This run uses the IHP SG13G2 PDK with a modified .lib file. The gates' delay, capacitance and power values were changed, so the results differ from those of the original IHP SG13G2. The other PDK files (.lef, .gds, wire RC) are unchanged.

$ cat src/rtl/pio_debounced_pkg.sv
// Shared constants for the debounced PIO block.
//   - Register word offsets on the Avalon-MM slave.
//   - Edge-capture trigger selectors.
//   - clog2 helper for sizing counters from parameters.
package pio_debounced_pkg;

  localparam logic [2:0] REG_IN   = 3'd0;
  localparam logic [2:0] REG_OUT  = 3'd1;
  localparam logic [2:0] REG_MASK = 3'd2;
  localparam logic [2:0] REG_EDGE = 3'd3;
  localparam logic [2:0] REG_SET  = 3'd4;
  localparam logic [2:0] REG_CLR  = 3'd5;

  localparam int unsigned EDGE_RISE = 0;
  localparam int unsigned EDGE_FALL = 1;
  localparam int unsigned EDGE_ANY  = 2;

  // Smallest r with 2**r >= value; clog2(1) = 0.
  function automatic int unsigned clog2(input int unsigned value);
    int unsigned res;
    res = 0;
    for (int i = 0; i < 32; i++) begin
      if ((33'd1 << i) < 33'(value)) res = i + 1;
    end
    return res;
  endfunction

endpackage

$ cat src/rtl/pio_debounce_bit.sv
// One input bit: 2-FF synchroniser followed by a stability counter.
// A change on the synchronised input is accepted into stable_o only after it
// has held for DEBOUNCE_CYCLES consecutive clocks; shorter glitches are dropped.
// Ports:
//   clk_i    - clock
//   rst_i    - synchronous active-high reset
//   raw_i    - asynchronous raw input
//   stable_o - debounced level
module pio_debounce_bit
  import pio_debounced_pkg::*;
#(
  parameter int unsigned DEBOUNCE_CYCLES = 50000
) (
  input  logic clk_i,
  input  logic rst_i,
  input  logic raw_i,
  output logic stable_o
);

  localparam int unsigned CntW = clog2(DEBOUNCE_CYCLES) + 1;
  localparam logic [CntW-1:0] CntMax = CntW'(DEBOUNCE_CYCLES - 1);

  logic            sync1_q, sync2_q;
  logic            stable_q, stable_d;
  logic [CntW-1:0] cnt_q, cnt_d;

  always_comb begin
    stable_d = stable_q;
    cnt_d    = cnt_q;
    if (sync2_q == stable_q) begin
      cnt_d = '0;
    end else if (cnt_q == CntMax) begin
      stable_d = sync2_q;
      cnt_d    = '0;
    end else begin
      cnt_d = cnt_q + CntW'(1);
    end
  end

  always_ff @(posedge clk_i) begin
    if (rst_i) begin
      sync1_q  <= 1'b0;
      sync2_q  <= 1'b0;
      stable_q <= 1'b0;
      cnt_q    <= '0;
    end else begin
      sync1_q  <= raw_i;
      sync2_q  <= sync1_q;
      stable_q <= stable_d;
      cnt_q    <= cnt_d;
    end
  end

  assign stable_o = stable_q;

endmodule

$ cat src/rtl/pio_debounced_irq.sv
// Combined switch/LED PIO on one Avalon-MM slave.
// Inputs are synchronised and debounced per bit, edges are captured into a
// write-1-to-clear register, and a maskable registered level interrupt is
// raised. Outputs are a plain register with atomic set/clear aliases.
// Ports:
//   clk_clk, reset_reset             - clock, synchronous active-high reset
//   avs_*                            - Avalon-MM slave, fixed read latency 1
//   sw_external_connection_export    - raw asynchronous inputs
//   led_external_connection_export   - output register
//   irq                              - level interrupt
module pio_debounced_irq
  import pio_debounced_pkg::*;
#(
  parameter int unsigned      IN_W            = 4,
  parameter int unsigned      OUT_W           = 4,
  parameter int unsigned      DEBOUNCE_CYCLES = 50000,
  parameter int unsigned      EDGE_MODE       = 2,
  parameter logic [OUT_W-1:0] OUT_RESET       = '0
) (
  input  logic             clk_clk,
  input  logic             reset_reset,
  input  logic [2:0]       avs_address,
  input  logic             avs_read,
  input  logic             avs_write,
  input  logic [31:0]      avs_writedata,
  output logic [31:0]      avs_readdata,
  output logic             avs_readdatavalid,
  input  logic [IN_W-1:0]  sw_external_connection_export,
  output logic [OUT_W-1:0] led_external_connection_export,
  output logic             irq
);

  logic [IN_W-1:0]  stable, stable_dly_q;
  logic [IN_W-1:0]  rise, fall, edge_evt, edge_clr;
  logic [IN_W-1:0]  edge_cap_q, edge_cap_d;
  logic [IN_W-1:0]  mask_q, mask_d;
  logic [OUT_W-1:0] out_q, out_d;
  logic [31:0]      rd_mux, readdata_q;
  logic             rdvalid_q, irq_q;

  // Upper writedata bits are ignored for narrow configurations.
  logic unused_wdata;
  assign unused_wdata = ^avs_writedata;

  for (genvar i = 0; i < IN_W; i++) begin : g_in
    pio_debounce_bit #(
      .DEBOUNCE_CYCLES(DEBOUNCE_CYCLES)
    ) u_db (
      .clk_i   (clk_clk),
      .rst_i   (reset_reset),
      .raw_i   (sw_external_connection_export[i]),
      .stable_o(stable[i])
    );
  end

  assign rise = stable & ~stable_dly_q;
  assign fall = ~stable & stable_dly_q;

  always_comb begin
    if (EDGE_MODE == EDGE_RISE) begin
      edge_evt = rise;
    end else if (EDGE_MODE == EDGE_FALL) begin
      edge_evt = fall;
    end else begin
      edge_evt = rise | fall;
    end
  end

  // Register writes.
  always_comb begin
    out_d    = out_q;
    mask_d   = mask_q;
    edge_clr = '0;
    if (avs_write) begin
      case (avs_address)
        REG_OUT:  out_d    = avs_writedata[OUT_W-1:0];
        REG_MASK: mask_d   = avs_writedata[IN_W-1:0];
        REG_EDGE: edge_clr = avs_writedata[IN_W-1:0];
        REG_SET:  out_d    = out_q | avs_writedata[OUT_W-1:0];
        REG_CLR:  out_d    = out_q & ~avs_writedata[OUT_W-1:0];
        default:  ;
      endcase
    end
    // A new edge beats a same-cycle W1C on the same bit.
    edge_cap_d = (edge_cap_q & ~edge_clr) | edge_evt;
  end

  // Read mux samples current register state, so a same-cycle write or
  // capture is not yet visible.
  always_comb begin
    rd_mux = '0;
    case (avs_address)
      REG_IN:   rd_mux[IN_W-1:0]  = stable;
      REG_OUT:  rd_mux[OUT_W-1:0] = out_q;
      REG_MASK: rd_mux[IN_W-1:0]  = mask_q;
      REG_EDGE: rd_mux[IN_W-1:0]  = edge_cap_q;
      default:  ;
    endcase
  end

  always_ff @(posedge clk_clk) begin
    if (reset_reset) begin
      stable_dly_q <= '0;
      edge_cap_q   <= '0;
      mask_q       <= '0;
      out_q        <= OUT_RESET;
      readdata_q   <= '0;
      rdvalid_q    <= 1'b0;
      irq_q        <= 1'b0;
    end else begin
      stable_dly_q <= stable;
      edge_cap_q   <= edge_cap_d;
      mask_q       <= mask_d;
      out_q        <= out_d;
      readdata_q   <= avs_read ? rd_mux : 32'd0;
      rdvalid_q    <= avs_read;
      irq_q        <= |(edge_cap_q & mask_q);
    end
  end

  assign avs_readdata                   = readdata_q;
  assign avs_readdatavalid              = rdvalid_q;
  assign irq                            = irq_q;
  assign led_external_connection_export = out_q;

endmodule

$ cat config.mk
export PLATFORM = ihp-sg13g2
export DESIGN_NAME = pio_debounced_irq
export DESIGN_NICKNAME = d
export VERILOG_FILES = /design/src/rtl/pio_debounced_pkg.sv /design/src/rtl/pio_debounce_bit.sv /design/src/rtl/pio_debounced_irq.sv
export SDC_FILE = /design/constraint.sdc
export NUM_CORES = 1
export LEC_CHECK = 0
export ABC_AREA = 1
export BUFFER_PORTS_ARGS = -buffer_cell sg13g2_buf_2
export CAP_MARGIN = 20
export CORE_ASPECT_RATIO = 0.9
export CORE_MARGIN = 35
export CORE_UTILIZATION = 57
export DETAILED_ROUTE_END_ITERATION = 7
export LIB_FILES = /design/modified/sg13g2_stdcell_typ_1p20V_25C.lib
export PLACE_DENSITY_LB_ADDON = 0.08
export SETUP_SLACK_MARGIN = 0.2
export SLEW_MARGIN = 20
export SYNTH_ARGS = -nofsm -noshare
export SYNTH_HDL_FRONTEND = slang
export SYNTH_SLANG_ARGS = --single-unit
$ cat constraint.sdc
create_clock -name clk_clk -period 1.7 [get_ports clk_clk]
set_input_delay 0.085 -clock clk_clk [delete_from_list [all_inputs] [get_ports clk_clk]]
set_output_delay 0.085 -clock clk_clk [all_outputs]
set_load 0.01 [all_outputs]
$ cat ihp-sg13g2_excerpts/config.mk
# Excerpt of ihp-sg13g2/config.mk
# The design's config.mk overrides what is set with ?=.
export DONT_USE_CELLS += \
sg13g2_lgcp_1 \
sg13g2_sighold \
sg13g2_slgcp_1 \
sg13g2_dfrbp_2
export IO_PLACER_V ?= Metal2
export IO_PLACER_H ?= Metal3
export MIN_ROUTING_LAYER    ?= Metal2
export MAX_ROUTING_LAYER    ?= Metal5
$ cat ihp-sg13g2_excerpts/tech.lef
# Excerpt of ihp-sg13g2/lef/sg13g2_tech.lef
LAYER Metal2
  TYPE ROUTING ;
  DIRECTION VERTICAL ;
  PITCH 0.48 ;
  WIDTH 0.20 ;
END Metal2
LAYER Metal3
  TYPE ROUTING ;
  DIRECTION HORIZONTAL ;
  PITCH 0.42 ;
  WIDTH 0.20 ;
END Metal3
LAYER Metal4
  TYPE ROUTING ;
  DIRECTION VERTICAL ;
  PITCH 0.48 ;
  WIDTH 0.20 ;
END Metal4
LAYER Metal5
  TYPE ROUTING ;
  DIRECTION HORIZONTAL ;
  PITCH 0.42 ;
  WIDTH 0.20 ;
END Metal5
# Excerpt of ihp-sg13g2/lef/sg13g2_stdcell.lef
SITE CoreSite
  CLASS CORE ;
  SIZE 0.48 BY 3.78 ;
END CoreSite
$ cat ihp-sg13g2_excerpts/setRC.tcl
# Excerpt of ihp-sg13g2/setRC.tcl
# Resistance in kohm and capacitance in pF, per um of wire. Final timing uses extracted values instead.
set_layer_rc -layer Metal2 -resistance 2.53519E-03 -capacitance 1.69121E-04
set_layer_rc -layer Metal3 -resistance 1.54329E-03 -capacitance 1.82832E-04
set_layer_rc -layer Metal4 -resistance 6.31424E-04 -capacitance 1.66454E-04
set_layer_rc -layer Metal5 -resistance 6.84051E-04 -capacitance 8.57431E-05
set_wire_rc -signal -resistance 2.07259E-03 -capacitance 1.73072E-04
set_wire_rc -clock -resistance 2.48603E-03 -capacitance 1.44812E-04
$ cat ihp-sg13g2_excerpts/modified/cells.lib
/* modified .lib: these are not the original PDK's values */
/* An excerpt, not the whole library; the values are the modified ones that the flow read. Cells:
   for some kinds of gate, the type with the most total area after synthesis of the first run. Some
   cells of the worst setup path after layout of the first run are included. Some of that path's
   arcs have their delay table, with only the index points near the path's slews and loads. The
   other tables are samples, cut to their first index points. Everything else is left out. */
/* /design/modified/sg13g2_stdcell_typ_1p20V_25C.lib (modified) */
library (sg13g2_stdcell_typ_1p20V_25C) {
  delay_model : table_lookup;
  capacitive_load_unit (1,pf);
  leakage_power_unit : "1pW";
  time_unit : "1ns";
  voltage_unit : "1V";
  input_threshold_pct_fall : 50;
  input_threshold_pct_rise : 50;
  nom_voltage : 1.2;
  output_threshold_pct_fall : 50;
  output_threshold_pct_rise : 50;
  slew_lower_threshold_pct_fall : 20;
  slew_lower_threshold_pct_rise : 20;
  slew_upper_threshold_pct_fall : 80;
  slew_upper_threshold_pct_rise : 80;
  power_lut_template (POWER_7x7ds1) {
    variable_1 : input_transition_time;
    variable_2 : total_output_net_capacitance;
  }
  lu_table_template (TIMING_DELAY_7x7ds1) {
    variable_1 : input_net_transition;
    variable_2 : total_output_net_capacitance;
  }
  power_lut_template (passive_POWER_7x1ds1) {
    variable_1 : input_transition_time;
  }
  cell (sg13g2_a21oi_1) {
    area : 9.072;
    cell_leakage_power : 70.9757;
    pin (Y) {
      direction : "output";
      function : "!((A1*A2)+B1)";
      timing () {
        related_pin : "A1";
        timing_sense : negative_unate;
        timing_type : combinational;
        cell_rise (TIMING_DELAY_7x7ds1) {
          index_1 ("0.0186, 0.0966, 0.174");
          index_2 ("0.001, 0.0234");
          values ( \
            "0.0389355, 0.148323", \
            "0.0602977, 0.175264", \
            "0.0719914, 0.197915" \
          );
        }
      }
    }
    pin (A1) {
      direction : "input";
      capacitance : 0.00304406;
      rise_capacitance : 0.00301578;
      fall_capacitance : 0.00307234;
    }
    pin (A2) {
      direction : "input";
      capacitance : 0.00307998;
      rise_capacitance : 0.00312678;
      fall_capacitance : 0.00303319;
    }
    pin (B1) {
      direction : "input";
      capacitance : 0.00290707;
      rise_capacitance : 0.00297829;
      fall_capacitance : 0.00283587;
    }
  }
  cell (sg13g2_and2_1) {
    area : 9.072;
    cell_leakage_power : 63.3006;
    pin (X) {
      direction : "output";
      function : "(A*B)";
      timing () {
        related_pin : "A";
        timing_sense : positive_unate;
        timing_type : combinational;
        cell_rise (TIMING_DELAY_7x7ds1) {
          index_1 ("0.0186, 0.0966, 0.174");
          index_2 ("0.001, 0.0234");
          values ( \
            "0.0643086, 0.13103", \
            "0.0955326, 0.163198", \
            "0.116023, 0.184489" \
          );
        }
      }
    }
    pin (A) {
      direction : "input";
      capacitance : 0.00246628;
      rise_capacitance : 0.00246804;
      fall_capacitance : 0.00246452;
    }
    pin (B) {
      direction : "input";
      capacitance : 0.00246004;
      rise_capacitance : 0.00251181;
      fall_capacitance : 0.00240826;
    }
  }
  cell (sg13g2_buf_1) {
    area : 7.2576;
    cell_leakage_power : 70.6029;
    pin (X) {
      direction : "output";
      function : "A";
    }
    pin (A) {
      direction : "input";
      capacitance : 0.00181071;
      rise_capacitance : 0.00183418;
      fall_capacitance : 0.00178724;
    }
  }
  cell (sg13g2_buf_2) {
    area : 9.072;
    pin (X) {
      direction : "output";
      function : "A";
      timing () {
        related_pin : "A";
        timing_sense : positive_unate;
        timing_type : combinational;
        cell_fall (TIMING_DELAY_7x7ds1) {
          index_1 ("0.0186, 0.0966");
          index_2 ("0.001, 0.0468");
          values ( \
            "0.0915716, 0.183852", \
            "0.145993, 0.240224" \
          );
        }
      }
    }
    pin (A) {
      direction : "input";
      capacitance : 0.00209541;
      rise_capacitance : 0.0021304;
      fall_capacitance : 0.00206042;
    }
  }
  cell (sg13g2_dfrbpq_1) {
    area : 48.9888;
    cell_leakage_power : 336.941;
    pin (Q) {
      direction : "output";
      function : "IQ";
      timing () {
        related_pin : "CLK";
        timing_sense : non_unate;
        timing_type : rising_edge;
        cell_rise (TIMING_DELAY_7x7ds1) {
          index_1 ("0.0186, 0.0966");
          index_2 ("0.001, 0.0234, 0.039");
          values ( \
            "0.211021, 0.299101, 0.357577", \
            "0.261742, 0.350598, 0.409231" \
          );
        }
      }
    }
    pin (CLK) {
      direction : "input";
      capacitance : 0.00218805;
      rise_capacitance : 0.00234579;
      fall_capacitance : 0.00200402;
      internal_power () {
        rise_power (passive_POWER_7x1ds1) {
          index_1 ("0.0186, 0.0966, 0.174");
          values ( \
            "0.0122619, 0.0118332, 0.0118625" \
          );
        }
      }
    }
    pin (D) {
      direction : "input";
      capacitance : 0.0011215;
      rise_capacitance : 0.00111353;
      fall_capacitance : 0.00112948;
    }
    pin (RESET_B) {
      direction : "input";
      capacitance : 0.00401846;
      rise_capacitance : 0.00402631;
      fall_capacitance : 0.00401192;
    }
    ff (IQ,IQN) {
      clear : "RESET_B'";
      clocked_on : "CLK";
      next_state : "D";
    }
  }
  cell (sg13g2_inv_1) {
    area : 5.4432;
    cell_leakage_power : 22.0511;
    pin (Y) {
      direction : "output";
      function : "!(A)";
      timing () {
        related_pin : "A";
        timing_sense : negative_unate;
        timing_type : combinational;
        cell_rise (TIMING_DELAY_7x7ds1) {
          index_1 ("0.0186, 0.0966");
          index_2 ("0.001, 0.0234, 0.039");
          values ( \
            "0.0271454, 0.112064, 0.169141", \
            "0.0525801, 0.16814, 0.227491" \
          );
        }
      }
      internal_power () {
        related_pin : "A";
        rise_power (POWER_7x7ds1) {
          index_1 ("0.0186, 0.0966");
          index_2 ("0.001, 0.0234, 0.039");
          values ( \
            "0.00154874, 0.00199158, 0.00198549", \
            "0.00154828, 0.00174507, 0.00182326" \
          );
        }
      }
    }
    pin (A) {
      direction : "input";
      capacitance : 0.00255203;
      rise_capacitance : 0.00259809;
      fall_capacitance : 0.00250598;
    }
  }
  cell (sg13g2_nand2_1) {
    area : 7.2576;
    cell_leakage_power : 59.3093;
    pin (Y) {
      direction : "output";
      function : "!(A*B)";
      internal_power () {
        related_pin : "B";
        rise_power (POWER_7x7ds1) {
          index_1 ("0.0186, 0.0966");
          index_2 ("0.001, 0.0234");
          values ( \
            "0.00224424, 0.00241398", \
            "0.00206872, 0.00225736" \
          );
        }
      }
    }
    pin (A) {
      direction : "input";
      capacitance : 0.00196243;
      rise_capacitance : 0.0019908;
      fall_capacitance : 0.00193407;
    }
    pin (B) {
      direction : "input";
      capacitance : 0.00202512;
      rise_capacitance : 0.0021053;
      fall_capacitance : 0.00194494;
    }
  }
  cell (sg13g2_nand2_2) {
    area : 10.8864;
    pin (Y) {
      direction : "output";
      function : "!(A*B)";
      timing () {
        related_pin : "A";
        timing_sense : negative_unate;
        timing_type : combinational;
        cell_rise (TIMING_DELAY_7x7ds1) {
          index_1 ("0.0186, 0.0966");
          index_2 ("0.001, 0.0468");
          values ( \
            "0.0184003, 0.0780238", \
            "0.0350747, 0.116417" \
          );
        }
      }
    }
    pin (A) {
      direction : "input";
      capacitance : 0.0038023;
      rise_capacitance : 0.00386527;
      fall_capacitance : 0.00373934;
    }
    pin (B) {
      direction : "input";
      capacitance : 0.00388493;
      rise_capacitance : 0.00404757;
      fall_capacitance : 0.00372229;
    }
  }
  cell (sg13g2_nand3_1) {
    area : 9.072;
    pin (Y) {
      direction : "output";
      function : "!(A*B*C)";
      timing () {
        related_pin : "C";
        timing_sense : negative_unate;
        timing_type : combinational;
        cell_fall (TIMING_DELAY_7x7ds1) {
          index_1 ("0.0186, 0.0966");
          index_2 ("0.001, 0.0234");
          values ( \
            "0.051436, 0.173262", \
            "0.0746036, 0.201387" \
          );
        }
      }
    }
    pin (A) {
      direction : "input";
      capacitance : 0.00195824;
      rise_capacitance : 0.0019827;
      fall_capacitance : 0.00193378;
    }
    pin (B) {
      direction : "input";
      capacitance : 0.00204645;
      rise_capacitance : 0.00211814;
      fall_capacitance : 0.00197477;
    }
    pin (C) {
      direction : "input";
      capacitance : 0.00202584;
      rise_capacitance : 0.00210817;
      fall_capacitance : 0.0019435;
    }
  }
  cell (sg13g2_nor2_1) {
    area : 7.2576;
    cell_leakage_power : 29.0232;
    pin (Y) {
      direction : "output";
      function : "!(A+B)";
      timing () {
        related_pin : "A";
        timing_sense : negative_unate;
        timing_type : combinational;
        cell_rise (TIMING_DELAY_7x7ds1) {
          index_1 ("0.0186, 0.0966, 0.174");
          index_2 ("0.001, 0.0234, 0.039");
          values ( \
            "0.0574686, 0.236896, 0.359894", \
            "0.0898865, 0.279535, 0.402946", \
            "0.107501, 0.316739, 0.441724" \
          );
        }
      }
    }
    pin (A) {
      direction : "input";
      capacitance : 0.00240214;
      rise_capacitance : 0.00237962;
      fall_capacitance : 0.00242465;
    }
    pin (B) {
      direction : "input";
      capacitance : 0.00230606;
      rise_capacitance : 0.00236429;
      fall_capacitance : 0.00224782;
    }
  }
  cell (sg13g2_o21ai_1) {
    area : 9.072;
    cell_leakage_power : 64.5864;
    pin (Y) {
      direction : "output";
      function : "!((A1+A2)*B1)";
      timing () {
        related_pin : "A1";
        timing_sense : negative_unate;
        timing_type : combinational;
        cell_rise (TIMING_DELAY_7x7ds1) {
          index_1 ("0.0186, 0.0966, 0.174");
          index_2 ("0.001, 0.0234");
          values ( \
            "0.100262, 0.33544", \
            "0.143022, 0.384048", \
            "0.170826, 0.425647" \
          );
        }
      }
    }
    pin (A1) {
      direction : "input";
      capacitance : 0.00229265;
      rise_capacitance : 0.00235564;
      fall_capacitance : 0.00222967;
    }
    pin (A2) {
      direction : "input";
      capacitance : 0.00227161;
      rise_capacitance : 0.00239873;
      fall_capacitance : 0.00214449;
    }
    pin (B1) {
      direction : "input";
      capacitance : 0.00218255;
      rise_capacitance : 0.00224374;
      fall_capacitance : 0.00212136;
    }
  }
  cell (sg13g2_tiehi) {
    area : 7.2576;
    cell_leakage_power : 26.1297;
    pin (L_HI) {
      direction : "output";
      function : "1";
    }
  }
  cell (sg13g2_xnor2_1) {
    area : 14.5152;
    cell_leakage_power : 109.07;
    pin (Y) {
      direction : "output";
      function : "!(A^B)";
      timing () {
        related_pin : "A";
        timing_sense : non_unate;
        timing_type : combinational;
        cell_rise (TIMING_DELAY_7x7ds1) {
          index_1 ("0.0186, 0.0966");
          index_2 ("0.001, 0.0234");
          values ( \
            "0.0766985, 0.262845", \
            "0.115532, 0.308202" \
          );
        }
      }
    }
    pin (A) {
      direction : "input";
      capacitance : 0.00416012;
      rise_capacitance : 0.00418469;
      fall_capacitance : 0.00413556;
    }
    pin (B) {
      direction : "input";
      capacitance : 0.00376535;
      rise_capacitance : 0.00378111;
      fall_capacitance : 0.00374959;
    }
  }
}
The following results are with the modified .lib, not the original.
# After elaboration in Yosys (flattened, before gate mapping)

Index checks and enable logic that the tools add are counted.

$add $sub $neg: 4
Equality and inequality tests: 13
Multiplexer cells: 4
Bitwise logic cells: 17
Reductions and logical operators: 14

Operator list:

| kind                    | count |
|---|---|
| $add A17 B1 Y17 const B | 4 |
| $eq A17 B16 Y1 const B  | 4 |
| $and A4 B4 Y4           | 5 |
| $not A4 Y4              | 4 |
| $pmux W4 S4             | 1 |
| $or A4 B4 Y4            | 3 |
| $pmux W4 S3             | 1 |
| $reduce_and A2 Y1       | 6 |
| $reduce_or A3 Y1        | 4 |
| $mux W4                 | 2 |
| $eq A3 B2 Y1 const B    | 2 |
| $eq A3 B3 Y1 const B    | 2 |
| $not A1 Y1              | 5 |
| $eq A1 B1 Y1            | 4 |
| $reduce_or A4 Y1        | 1 |
| $eq A3 B1 Y1 const B    | 1 |
| $logic_not A3 Y1        | 1 |
| $reduce_bool A3 Y1      | 1 |
| $reduce_or A2 Y1        | 1 |

Register bits after elaboration: 130
Output and inout bits: 38
Logic and storage cells: 76

# Depth between registers and ports, before layout

Gate-level depths: netlist of the first run.

Depth after elaboration: 6
Gate-level depth with buffers: 12
Mapped depth without buffers: 12

# By module

A second synthesis of the first run with hierarchy kept.

Cell total of the unflattened synthesis: 645
Area, all modules: 9,302.4 sq um

Modules (own cells, without submodules):

| module            | times used | cells an instance | area each (sq um) | seq. area each (sq um) |
|---|---|---|---|---|
| pio_debounce_bit  | 4          | 118               | 1,754.5           | 979.8 |
| pio_debounced_irq | 1          | 173               | 2,284.3           | 1,077.8 |

# Worst setup path before layout of the first run

No wires, ideal clock.

Path type: register to register
Start: register g_in[1].u_db.cnt_q[0]
End: register g_in[1].u_db.cnt_q[16]
Library setup time: 158 ps
Arrival: 1,221 ps
Required time: 1,542 ps
Slack: 321 ps
Stages on the path, launching flop included: 12
Path buffers: 0
Period minus slack after synthesis: 1,379 ps
Cell sequence: dfrbpq_1 > nand3_1 > nor2_2 > nand3_1 > nand2b_2 > nor2_2 > nand4_1 > nor2_2 > nand3_1 > nand2b_2 > nand3_1 > inv_2

Word-level cells in the longest chain between the ends: 2

Ends and longest elaborated chain:

| item                                                                    | RTL line               | RTL |
|---|---|---|
| start, declared                                                         | pio_debounce_bit.sv:25 | `logic [CntW-1:0] cnt_q, cnt_d;` |
| start signal, assigned                                                  | pio_debounce_bit.sv:50 | `cnt_q <= cnt_d;` |
| parallel branches: the longest is 2 deep, another holds $add A17 B1 Y17 | n/a                    |  |

Several ways; the timed one is not identified.
A chain may end at the register's enable or synchronous reset.

# Worst setup path in the final report of the first run

Start: register g_in[2].u_db.cnt_q[0]
End: register g_in[2].u_db.cnt_q[3]

Word-level cells in the longest chain between the ends: 2

Ends and longest elaborated chain:

| item                                                                    | RTL line |
|---|---|
| start, declared                                                         | pio_debounce_bit.sv:25 |
| start signal, assigned                                                  | pio_debounce_bit.sv:50 |
| parallel branches: the longest is 2 deep, another holds $add A17 B1 Y17 | n/a |

Several ways; the timed one is not identified.

# Use of the excerpt's cells after synthesis of the first run

Instances and area:

| cell type        | count | total area (sq um) |
|---|---|---|
| dfrbpq_1         | 102   | 4,996.9 |
| inv_1            | 124   | 675.0 |
| nand2_1          | 84    | 609.6 |
| a21oi_1          | 42    | 381.0 |
| nand3_1          | 37    | 335.7 |
| buf_1            | 42    | 304.8 |
| o21ai_1          | 30    | 272.2 |
| nor2_1           | 31    | 225.0 |
| xnor2_1          | 8     | 116.1 |
| and2_1           | 5     | 45.4 |
| nand2_2          | 2     | 21.8 |
| tiehi            | 1     | 7.3 |
| other types (16) | 91    | 956.2 |
| total            | 599   | 8,946.8 |

# Cell delays on the worst setup path of the routed design of the first run

With extracted wires. A load is pins plus wire; the timer also models wire resistance, so a delay can differ from the table's value at that load.

Path type: register to register
Clock arrival at the launching flip-flop: 0.4830 ns

Arcs:

| cell type | timing arc | edge in and out | input wire delay (ns) | slew at the input (ns) | fanout | load (pF) | cell delay (ns) |
|---|---|---|---|---|---|---|---|
| dfrbpq_1  | CLK -> Q   | rise -> rise    | 0.0000                | 0.0544                 | 2      | 0.0066    | 0.2563 |
| nand3_1   | C -> Y     | rise -> fall    | 0.0000                | 0.0502                 | 2      | 0.0100    | 0.1104 |
| buf_1     | A -> X     | fall -> fall    | 0.0001                | 0.0954                 | 1      | 0.0041    | 0.1392 |
| buf_1     | A -> X     | fall -> fall    | 0.0000                | 0.0376                 | 1      | 0.0063    | 0.1108 |
| buf_1     | A -> X     | fall -> fall    | 0.0001                | 0.0440                 | 1      | 0.0039    | 0.1060 |
| buf_1     | A -> X     | fall -> fall    | 0.0000                | 0.0345                 | 1      | 0.0046    | 0.1024 |
| buf_1     | A -> X     | fall -> fall    | 0.0000                | 0.0367                 | 1      | 0.0024    | 0.0956 |
| buf_1     | A -> X     | fall -> fall    | 0.0000                | 0.0280                 | 1      | 0.0030    | 0.0926 |
| buf_1     | A -> X     | fall -> fall    | 0.0000                | 0.0302                 | 1      | 0.0042    | 0.0982 |
| buf_1     | A -> X     | fall -> fall    | 0.0000                | 0.0349                 | 1      | 0.0027    | 0.0958 |
| buf_2     | A -> X     | fall -> fall    | 0.0000                | 0.0293                 | 2      | 0.0104    | 0.1180 |
| nand2_2   | A -> Y     | fall -> rise    | 0.0001                | 0.0430                 | 1      | 0.0024    | 0.0257 |
| nand3_1   | C -> Y     | rise -> fall    | 0.0000                | 0.0220                 | 1      | 0.0038    | 0.0675 |
| inv_1     | A -> Y     | fall -> rise    | 0.0000                | 0.0567                 | 1      | 0.0017    | 0.0429 |

Arrival: 1.9450 ns
Required time: 2.0328 ns
Slack: 0.0879 ns

The following results are with the modified .lib, not the original.
==> metrics.cfg, run 1 <==
[grt]
grt_busiest_layer=Metal2
antenna_found_initial=0
first_global_vias=4112
metal3_usage_pct=8.88
gr-usage-metal2_pct=12.4
grt_use_total_pct=5.23
grt_pass1_wl_um=24100
use_metal4_pct=0
grt-ovfl-total=0
grt_max_degree=17

[power]
intPower_mw=4.69
p_sw_uw=589
swShare_pct=11.2
p_leak_nw=147
power_density_nw_per_um2=460
power_frac_clock_pct=28.8
vdd_ir_drop_max_v=0.00752
p_seq_share_pct=68.3
combPwrFrac_pct=2.8

[routing]
route.detailed.wl_per_inst_um=18.4
wl_metal2_um=8170
drtAntennaViolNets=0
wl_metal3_um=7030
wl_metal4_um=413
first_iter_violations=202
num_vias=4189
totalWireLength_um=15600
viasPerCell=4.94
drc=0
firstDrtPassIters=4

[finish]
fin_cells=848
drive_gt1_share_pct=15.0
multi_input_area_um2=3090
nets=883
final_common_cell=inv_1
fillers=647
regArea_um2=5010
antennaDiodeCount=0
area_delta_synth_final_pct=28.2
final_cell_mix=inv_1 (115), tiehi (102), dfrbpq_1 (97)

[die]
io_pins=81
start_util_pct=59.8
core_area_um2=15000
core.rowCount=30
nWellTaps=0
die_y_um=189
die_area_um2=38200
fp.dieW_um=202

[synthesis]
yosysSeqAreaShare_pct=55.9
synth.distinct_cells=28
syn_area_um2=8950
ys_ff_latch=102
synth_warnings=1
synth_area_per_cell_um2=14.9
synth_cells=599
ys.flop_type=dfrbpq_1

[clocking]
cts_buffers=17
root_buffer=buf_4
ctsHtreeMaxLevel=4
cts_tree=built
path_clk_slew_ns=0.06
numClockSinks=102
clk_latency_ns=0.49
max-clock-path-buffers=2

[worst_setup_path]
startpoint_type=flip-flop
worstReg2RegStart=g_in[2].u_db.cnt_q[0]$_SDFF_PP0_
reg2reg_slack_ns=0.09
cp_data_arrival_time_ns=1.94
r2r_cells=13
worstSetupPathType=reg2reg
worst-path-max-fanout=2
cp-end-kind=flip-flop
timing.rr.end=g_in[2].u_db.cnt_q[3]$_SDFF_PP0_
worstPathRequired_ns=2.03

[sta]
fin_skew_ns=0.00461
maxSlewHeadroom_pct=90.3
rsz0062_at_grt=true
hold_viol_final=0
setup-violations-final=0
finalCriticalPeriod_ns=1.61
drv_fanout=1
finalCritPeriodShare_pct=94.8
worst_pin_slew_ns=0.244
max_freq_ghz=0.620
tns_ns=0
slew_violations=0

[placement]
portBuffers=24
gp_congestion=0.524
place_inst=720
dpl.hpwl_um=10900

[status]
violations=fanout limit
outcome=finished with violations

[worst_hold_path]
hold_path_depth=4
min_from=avs_address[2]
holdPathEnd=avs_readdata[3]$_SDFF_PP0_
hold_class=in2reg

[job]
drv_cap=0

[Yosys cell counts, types with 7 or more instances]
master / count / share of area, %
xnor2_1: 8 / 1.3
nand2_1: 84 / 6.8
nor2_2: 7 / 0.85
dfrbpq_1: 102 / 56
buf_1: 42 / 3.4
nor2_1: 31 / 2.5
nand4_1: 19 / 2.3
nand2b_1: 22 / 2.2
nand3_1: 37 / 3.8
o21ai_1: 30 / 3.0
nor3_1: 14 / 1.4
inv_1: 124 / 7.5
a21oi_1: 42 / 4.3
[flip-flops by register name, summed over array words and instances, names as in the netlist]
signal,flops
g_in.u_db.cnt_q,68
avs_readdata,4
edge_cap_q,4
g_in.u_db.stable_o,4
g_in.u_db.sync1_q,4
g_in.u_db.sync2_q,4
led_external_connection_export,4
mask_q,4
stable_dly_q,4
avs_readdatavalid,1
irq,1
[how the worst max path moves through the flow]
| stage | slack [ns] | from | cells after the start | end |
|---|---|---|---|---|
| 6_report | 0.09 | g_in[2].u_db.cnt_q[0]$_SDFF_PP0_ | 13 | g_in[2].u_db.cnt_q[3]$_SDFF_PP0_ |
| 5_1_grt | -0.02 | g_in[1].u_db.cnt_q[1]$_SDFF_PP0_ | 11 | g_in[1].u_db.cnt_q[16]$_SDFF_PP0_ |
| 4_1_cts | 0.15 | g_in[2].u_db.cnt_q[1]$_SDFF_PP0_ | 8 | g_in[2].u_db.cnt_q[16]$_SDFF_PP0_ |
| 3_5_place_dp | 0.09 | g_in[0].u_db.cnt_q[1]$_SDFF_PP0_ | 9 | g_in[0].u_db.cnt_q[16]$_SDFF_PP0_ |
| 3_3_place_gp | 0.16 | g_in[1].u_db.cnt_q[0]$_SDFF_PP0_ | 11 | g_in[1].u_db.cnt_q[16]$_SDFF_PP0_ |
| 2_1_floorplan | 0.32 | g_in[1].u_db.cnt_q[0]$_SDFF_PP0_ | 11 | g_in[1].u_db.cnt_q[16]$_SDFF_PP0_ |
[per-layer routing]
layer   part of all wire, %  vias to the layer above
Metal2                   52                     1810
Metal1                    -                     2301
Metal4                  2.6                        0
Metal5                    0                        -
Metal3                   45                       78
[critical path: stages (launching register included)]
cell	delay (ns)
dfrbpq_1	0.26
nand3_1	0.11
buf_1	0.14
buf_1	0.11
buf_1	0.11
buf_1	0.10
buf_1	0.10
buf_1	0.09
buf_1	0.10
buf_1	0.10
buf_2	0.12
nand2_2	0.03
nand3_1	0.07
inv_1	0.04
[power groups by stage]
stage | clock network, mW | registers (mW) | logic (mW)
floorplan | 0 | 3.67 | 0.0819
global placement | 0 | 3.67 | 0.0983
detailed placement | 0 | 3.67 | 0.100
CTS | 1.56 | 3.60 | 0.127
global route | 1.65 | 3.60 | 0.169
finish | 1.52 | 3.61 | 0.149
[layout make-up]
type,instances,area share [%]
sequential,102,43.6
multi-input combinational,327,26.9
timing repair buffer,136,10.8
tie,130,8.23
inverter,126,6.22
clock buffer,27,4.21
[logic make-up after synthesis]
group / after synthesis / share of synthesized area (%)
other cells: 2 / 0.162
simple gates: 240 / 23.2
flops: 102 / 55.9
buf+inv: 168 / 11.1
compound gates: 78 / 8.25
xor+xnor: 9 / 1.46
[what timing repair did]
action,4_1_cts,5_1_grt
setup endpoints to repair,28,61
setup buffers,53,30
hold endpoints to repair,23,0
hold buffers,18,0
gates resized for setup,4,58
pin swaps,24,41
[through the flow]
| step | utilization, % | power, mW | hold slack (ns) | setup slack (ns) | area (um^2) |
|---|---|---|---|---|---|
| after global placement | 65.9 | 3.77 | 0.277 | 0.161 | 9870 |
| after floorplan | - | 3.75 | 0.183 | 0.321 | 9880 |
| final | 76.6 | 5.28 | 0.0371 | 0.0879 | 11500 |
| after global routing | 76.6 | 5.42 | -0.00244 | -0.0234 | 11500 |
| after CTS | 73.8 | 5.29 | 0.000207 | 0.145 | 11000 |
| after detailed placement | 65.9 | 3.77 | 0.278 | 0.0892 | 9870 |
(Power assumes the default switching activity.)
==> inputs of run 2 (changes only) <==
--- a/config.mk
+++ b/config.mk
@@ -6,7 +6,7 @@
 export NUM_CORES = 1
 export LEC_CHECK = 0
 export ABC_AREA = 1
-export BUFFER_PORTS_ARGS = -buffer_cell sg13g2_buf_2
+export BUFFER_PORTS_ARGS = -buffer_cell sg13g2_buf_1
 export CAP_MARGIN = 20
 export CORE_ASPECT_RATIO = 0.9
 export CORE_MARGIN = 35
The following results are with the modified .lib, not the original.
==> run 2 against run 1 <==
  * Clock skew increased by 0.0021 ns
  * First-iteration DRC count shrank 15%
  * Largest cell class unchanged
  * The flow still finishes with violations (fanout limit)
  * Sequential power hardly changed
  * Critical path type unchanged
  * Clock power is essentially flat
  * Power is 0.33% lower
  * Wire length decreased by 5.4%
  * Cell area fell by 3.2%
==> metrics.cfg, run 2 (synthesis gave the netlist of run 1 again) <==
[clocking]
ctsHtreeMaxLevel=4  ; unchanged
clk_latency_ns=0.50  ; was 0.49 ns
root_buffer=buf_4  ; unchanged
cts_buffers=17  ; unchanged
path_clk_slew_ns=0.06  ; about the same
max-clock-path-buffers=2  ; unchanged
numClockSinks=102  ; unchanged
cts_tree=built  ; unchanged

[routing]
first_iter_violations=171  ; was 202
viasPerCell=4.96  ; was 4.94
drtAntennaViolNets=0  ; unchanged
totalWireLength_um=14800  ; was 15600 um
firstDrtPassIters=4  ; unchanged
route.detailed.wl_per_inst_um=18.2  ; was 18.4 um
num_vias=4019  ; was 4189
drc=0  ; unchanged

[finish]
final_common_cell=inv_1  ; unchanged
area_delta_synth_final_pct=24.1  ; was 28.2%
drive_gt1_share_pct=10.4  ; was 15.0%
largest_register_ffs=68  ; unchanged
nets=846  ; was 883
final_cell_mix=inv_1 (118), tiehi (102), dfrbpq_1 (100)  ; was inv_1 (115), tiehi (102), dfrbpq_1 (97)
antennaDiodeCount=0  ; unchanged
largest-register=g_in.u_db.cnt_q  ; unchanged
fillers=683  ; was 647

[status]
violations=fanout limit  ; unchanged
outcome=finished with violations  ; unchanged

[die]
die_y_um=189  ; unchanged
start_util_pct=59.8  ; unchanged
io_pins=81  ; unchanged
die_area_um2=38200  ; unchanged
core_area_um2=15000  ; unchanged
nWellTaps=0  ; unchanged
core.rowCount=30  ; unchanged
fp.dieW_um=202  ; unchanged

[worst_setup_path]
worst-path-max-fanout=4  ; was 2
startpoint_type=flip-flop  ; unchanged
cp_data_arrival_time_ns=1.89  ; was 1.94 ns
critPathMaxStageDelay_ns=0.27  ; was 0.26 ns
crit_family=simple AND/OR/NAND/NOR gates  ; was buffers and inverters
worstSetupPathType=reg2reg  ; unchanged
path_cells=nand3_1 > nor2b_2 > nand4_1 > nor2b_2 > nand4_1 > nor2b_2 > nand4_1 > buf_1 > nand2_1 > a21oi_1  ; was nand3_1 > buf_1 > buf_1 > buf_1 > buf_1 > buf_1 > buf_1 > buf_1 > buf_1 > buf_2 > nand2_2 > nand3_1 > inv_1
cp-end-kind=flip-flop  ; unchanged
slowest_stage=dfrbpq_2  ; was dfrbpq_1
worstPathRequired_ns=2.05  ; was 2.03 ns
crit_buf_inv=1  ; was 10

[sta]
setup-violations-final=0  ; unchanged
worst_pin_slew_ns=0.251  ; was 0.244 ns
drv_fanout=1  ; unchanged
slew_violations=0  ; unchanged
fin_skew_ns=0.00673  ; was 0.00461 ns
finalCriticalPeriod_ns=1.55  ; was 1.61 ns
rsz0062_at_grt=true  ; unchanged
max_freq_ghz=0.647  ; was 0.620 GHz
maxSlewHeadroom_pct=90.0  ; was 90.3%
tns_ns=0  ; unchanged
hold_viol_final=0  ; unchanged
finalCritPeriodShare_pct=91.0  ; was 94.8%
whs_ns=0.0358  ; was 0.0371 ns

[power]
p_leak_nw=152  ; was 147 nW
power_density_nw_per_um2=474  ; was 460 nW/um^2
vdd_ir_drop_max_v=0.00553  ; was 0.00752 V

[grt]
grt-ovfl-total=0  ; unchanged
grt_max_degree=17  ; unchanged
grt_use_total_pct=5.03  ; was 5.23%
grt_pass1_wl_um=23100  ; was 24100 um
first_global_vias=4002  ; was 4112
antenna_found_initial=0  ; unchanged

[placement]
gp_congestion=0.525  ; was 0.524
dpl.hpwl_um=10800  ; was 10900 um
portBuffers=24  ; unchanged

[worst_hold_path]
hold_class=in2reg  ; unchanged

[job]
drv_cap=0  ; unchanged

-- run 2: cell types whose count changed in the layout (fill, tap and decap cells not counted), moves of 5 or more --
cell and change:
buf_1 -6, buf_2 -29, nand2_1 +5, nand2_2 -5
-- run 2: cell type report --
| type | count | area (um^2) | share of cell area (%) |
|---|---|---|---|
| tie | 130 | 943 | 8.50 |
| inverter | 126 | 704 | 6.34 |
| timing repair buffer | 99 | 913 | 8.22 |
| clock buffer | 27 | 483 | 4.35 |
| sequential | 102 | 5000 | 45.1 |
| multi-input combinational | 327 | 3060 | 27.5 |
-- run 2: power by group --
| group | total (mW) | switching (mW) | internal (mW) |
|---|---|---|---|
| logic | 0.138 | 0.0854 | 0.0530 |
| registers | 3.61 | 0.00557 | 3.60 |
| clock network | 1.52 | 0.488 | 1.03 |
| total | 5.26 | 0.579 | 4.68 |
-- run 2: metrics by stage --
stage | total power, mW | cell area (um^2) | std cells | utilization, % | setup WS [ns]
4_1_cts | 5.27 | 10700 | 786 | 71.7 | 0.179
6_report | 5.26 | 11100 | 811 | 74.1 | 0.154
5_1_grt | 5.39 | 11100 | 811 | 74.1 | 0.0142
3_3_place_gp | 3.76 | 9850 | 724 | 65.8 | 0.158
2_1_floorplan | 3.75 | 9880 | 727 | - | 0.321
3_5_place_dp | 3.76 | 9850 | 724 | 65.8 | 0.0986
-- run 2: final timing paths --
kind                                                  startpoint                                 to  slack, ns  cells after the start
worst min register to register   g_in[2].u_db.sync1_q$_SDFF_PP0_    g_in[2].u_db.sync2_q$_SDFF_PP0_       0.33                      2
worst max-delay path            g_in[0].u_db.cnt_q[1]$_SDFF_PP0_  g_in[0].u_db.cnt_q[15]$_SDFF_PP0_       0.15                     10
worst max register to register  g_in[0].u_db.cnt_q[1]$_SDFF_PP0_  g_in[0].u_db.cnt_q[15]$_SDFF_PP0_       0.15                     10
worst min-delay path                              avs_address[0]         avs_readdata[0]$_SDFF_PP0_       0.04                      5
-- run 2: what timing repair did --
action / 4_1_cts / 5_1_grt
hold endpoints to repair: 21 / 0
cloned: 0 / 0
hold buffers: 15 / 0
gates resized for setup: 2 / 41
pin swaps: 14 / 33
endpoints found under the setup margin: 21 / 61
setup buffers: 20 / 25
-- run 2: per-layer routing --
| layer | vias up | routed length (um) | GRT usage (%) |
|---|---|---|---|
| Metal5 | - | 0 | 0 |
| Metal4 | 0 | 262 | 0 |
| Metal3 | 66 | 6730 | 8.57 |
| Metal2 | 1726 | 7780 | 11.9 |
| Metal1 | 2227 | - | - |
-- run 2: worst reg2reg max path, delay by kind of cell, from the launching register on --
kind | cells | stage delay [ns]
AND/OR/NAND/NOR | 8 | 0.95
flip-flops | 1 | 0.27
buffers and inverters | 1 | 0.15
AO/OA/AOI/OAI | 1 | 0.03
==> inputs of run 3 (changes only) <==
--- a/config.mk
+++ b/config.mk
@@ -9,7 +9,6 @@
 export BUFFER_PORTS_ARGS = -buffer_cell sg13g2_buf_1
 export CAP_MARGIN = 20
 export CORE_ASPECT_RATIO = 0.9
-export CORE_MARGIN = 35
 export CORE_UTILIZATION = 57
 export DETAILED_ROUTE_END_ITERATION = 7
 export LIB_FILES = /design/modified/sg13g2_stdcell_typ_1p20V_25C.lib
The following results are with the modified .lib, not the original.
==> run 3 against run 2 <==
  * The flow still finishes with violations (fanout limit)
  * Fmax decreased by 2.8%
  * First-iteration DRC count increased by 7.6%
  * Register-to-register slack got worse by 0.04 ns
  * Critical path type unchanged
  * Worst setup slack got worse by 0.044 ns
  * Largest power group unchanged
  * Non-clock buffer count increased by 18
  * Via count increased by 0.45%
  * Critical path depth unchanged
  * Sequential power about the same
  * Power decreased by 0.13%
  * Cell area increased by 1.9%
  * Final cell count increased by 2.2%
==> metrics.cfg, run 3 (synthesis gave the netlist of run 1 again) <==
[worst_hold_path]
holdPathEnd=avs_readdata[1]$_SDFF_PP0_  ; was avs_readdata[0]$_SDFF_PP0_
min_from=avs_address[2]  ; was avs_address[0]
hold_path_depth=4  ; was 5
hold_class=in2reg  ; unchanged

[clocking]
path_clk_slew_ns=0.06  ; about the same
max-clock-path-buffers=2  ; unchanged
root_buffer=buf_4  ; unchanged
clk_latency_ns=0.49  ; was 0.50 ns
cts_tree=built  ; unchanged
numClockSinks=102  ; unchanged
cts_buffers=17  ; unchanged
ctsHtreeMaxLevel=4  ; unchanged

[status]
outcome=finished with violations  ; unchanged
violations=fanout limit  ; unchanged

[power]
p_seq_share_pct=68.6  ; was 68.5%
vdd_ir_drop_max_v=0.00509  ; was 0.00553 V
combPwrFrac_pct=2.5  ; was 2.6%
power_density_nw_per_um2=464  ; was 474 nW/um^2
intPower_mw=4.68  ; about the same
swShare_pct=10.9  ; was 11.0%
p_sw_uw=575  ; was 579 uW
power_frac_clock_pct=28.9  ; was 28.8%
p_leak_nw=163  ; was 152 nW
power_mw=5.25  ; was 5.26 mW

[finish]
largest_register_ffs=68  ; unchanged
final_cell_mix=inv_1 (116), tiehi (102), dfrbpq_1 (100)  ; was inv_1 (118), tiehi (102), dfrbpq_1 (100)
final_core_util_pct=73.4  ; was 74.1%
largest-register=g_in.u_db.cnt_q  ; unchanged
drive_gt1_share_pct=12.7  ; was 10.4%
final_common_cell=inv_1  ; unchanged
antennaDiodeCount=0  ; unchanged
design_area_um2=11300  ; was 11100 um^2
fillers=674  ; was 683
area_delta_synth_final_pct=26.4  ; was 24.1%
nets=864  ; was 846
fin_cells=829  ; was 811

[job]
drv_cap=0  ; unchanged

[worst_setup_path]
cp-end-kind=flip-flop  ; unchanged
startpoint_type=flip-flop  ; unchanged
reg2reg_slack_ns=0.11  ; was 0.15 ns
cp_data_arrival_time_ns=1.93  ; was 1.89 ns
r2r_cells=10  ; unchanged
worstSetupPathType=reg2reg  ; unchanged
worstPathRequired_ns=2.04  ; was 2.05 ns
worstReg2RegStart=g_in[0].u_db.cnt_q[1]$_SDFF_PP0_  ; unchanged
timing.rr.end=g_in[0].u_db.cnt_q[15]$_SDFF_PP0_  ; unchanged
worst-path-max-fanout=4  ; unchanged

[routing]
highest_layer=Metal4  ; unchanged
wl_metal3_um=5700  ; was 6730 um
route.detailed.wl_per_inst_um=16.5  ; was 18.2 um
drtAntennaViolNets=0  ; unchanged
drc=0  ; unchanged
firstDrtPassIters=4  ; unchanged
viasPerCell=4.87  ; was 4.96
wl_metal2_um=7840  ; was 7780 um
first_iter_violations=184  ; was 171
num_vias=4037  ; was 4019
totalWireLength_um=13700  ; was 14800 um
wl_metal4_um=174  ; was 262 um

[sta]
hold_viol_final=0  ; unchanged
rsz0062_at_grt=true  ; unchanged
setup-violations-final=0  ; unchanged
maxSlewHeadroom_pct=90.1  ; was 90.0%
drv_fanout=1  ; unchanged
finalCriticalPeriod_ns=1.59  ; was 1.55 ns
slew_violations=0  ; unchanged
fin_skew_ns=0.00699  ; was 0.00673 ns
worst_pin_slew_ns=0.247  ; was 0.251 ns
finalCritPeriodShare_pct=93.5  ; was 91.0%
max_freq_ghz=0.629  ; was 0.647 GHz
whs_ns=0.0279  ; was 0.0358 ns

[die]
die_area_um2=25700  ; was 38200 um^2
nWellTaps=0  ; unchanged
core.rowCount=31  ; was 30
io_pins=81  ; unchanged
fp.dieW_um=167  ; was 202 um
core_area_um2=15400  ; was 15000 um^2
die_y_um=154  ; was 189 um
start_util_pct=58.1  ; was 59.8%

[grt]
antenna_found_initial=0  ; unchanged
grt-ovfl-total=0  ; unchanged
grt_use_total_pct=7.25  ; was 5.03%
grt_pass1_wl_um=22200  ; was 23100 um
first_global_vias=4059  ; was 4002
grt_max_degree=17  ; unchanged

[placement]
dpl.hpwl_um=9660  ; was 10800 um
place_inst=723  ; was 724
gp_congestion=0.529  ; was 0.525
placed_area_um2=9850  ; about the same
portBuffers=24  ; unchanged

[run 3: changes by cell type in the layout (fill, tap and decap cells not counted), moves of 3 or more]
cell,change
inv_4,+3
buf_8,-3
nand2_2,+4
nor3_2,+6
nor3_1,-6
a21oi_1,-3
buf_2,+5
a21oi_2,+3
nand2_1,-4
buf_1,+15
[run 3: timing repair]
action,in CTS,in global routing
setup buffers,45,20
gates resized for setup,6,62
setup endpoints to repair,33,57
hold endpoints to repair,18,0
hold buffers,14,0
pin swaps,18,36
[run 3: worst max path at each step]
stage                                                    to                             start  cells past startpoint
after floorplan           g_in[1].u_db.cnt_q[16]$_SDFF_PP0_  g_in[1].u_db.cnt_q[0]$_SDFF_PP0_                     11
after global placement     g_in[1].u_db.cnt_q[2]$_SDFF_PP0_  g_in[1].u_db.cnt_q[8]$_SDFF_PP0_                     10
after detailed placement  g_in[0].u_db.cnt_q[16]$_SDFF_PP0_  g_in[0].u_db.cnt_q[0]$_SDFF_PP0_                      9
after CTS                 g_in[0].u_db.cnt_q[15]$_SDFF_PP0_  g_in[0].u_db.cnt_q[2]$_SDFF_PP0_                     10
after global routing      g_in[0].u_db.cnt_q[15]$_SDFF_PP0_  g_in[0].u_db.cnt_q[1]$_SDFF_PP0_                     10
final                     g_in[0].u_db.cnt_q[15]$_SDFF_PP0_  g_in[0].u_db.cnt_q[1]$_SDFF_PP0_                     10
[run 3: final cells by class]
cell class | count | area, um^2 | area share [%]
Sequential cell | 102 | 5000 | 44.2
Timing Repair Buffer | 117 | 1040 | 9.19
Multi-Input combinational cell | 327 | 3130 | 27.7
Clock buffer | 27 | 483 | 4.27
Inverter | 126 | 719 | 6.35
Tie cell | 130 | 943 | 8.34
[run 3: layer usage]
metal,vias up,track usage [%]
Metal1,2265,-
Metal2,1728,19.3
Metal3,44,10.8
Metal4,0,0
Metal5,-,0
[run 3: per-stage QoR]
| step | setup TNS (ns) | setup WS (ns) |
|---|---|---|
| 4_1_cts | 0 | 0.145 |
| 2_1_floorplan | 0 | 0.321 |
| 6_report | 0 | 0.110 |
| 5_1_grt | -0.441 | -0.123 |
| 3_5_place_dp | 0 | 0.0244 |
| 3_3_place_gp | 0 | 0.136 |
[run 3: worst max-delay path, cell delays in order (launching register included)]
cell      delay [ns]
dfrbpq_1        0.27
nand3_1         0.12
nor2b_2         0.11
nand4_1         0.16
nor2b_2         0.10
nand4_1         0.14
nor2b_2         0.16
nand4_1         0.16
buf_1           0.16
nand2_1         0.03
a21oi_1         0.02
[run 3: power by group through the flow]
stage	Combinational (mW)	Clock, mW	Sequential [mW]
floorplan	0.0819	0	3.67
global placement	0.0935	0	3.67
detailed placement	0.0956	0	3.67
CTS	0.117	1.55	3.60
global route	0.149	1.65	3.60
finish	0.130	1.52	3.61
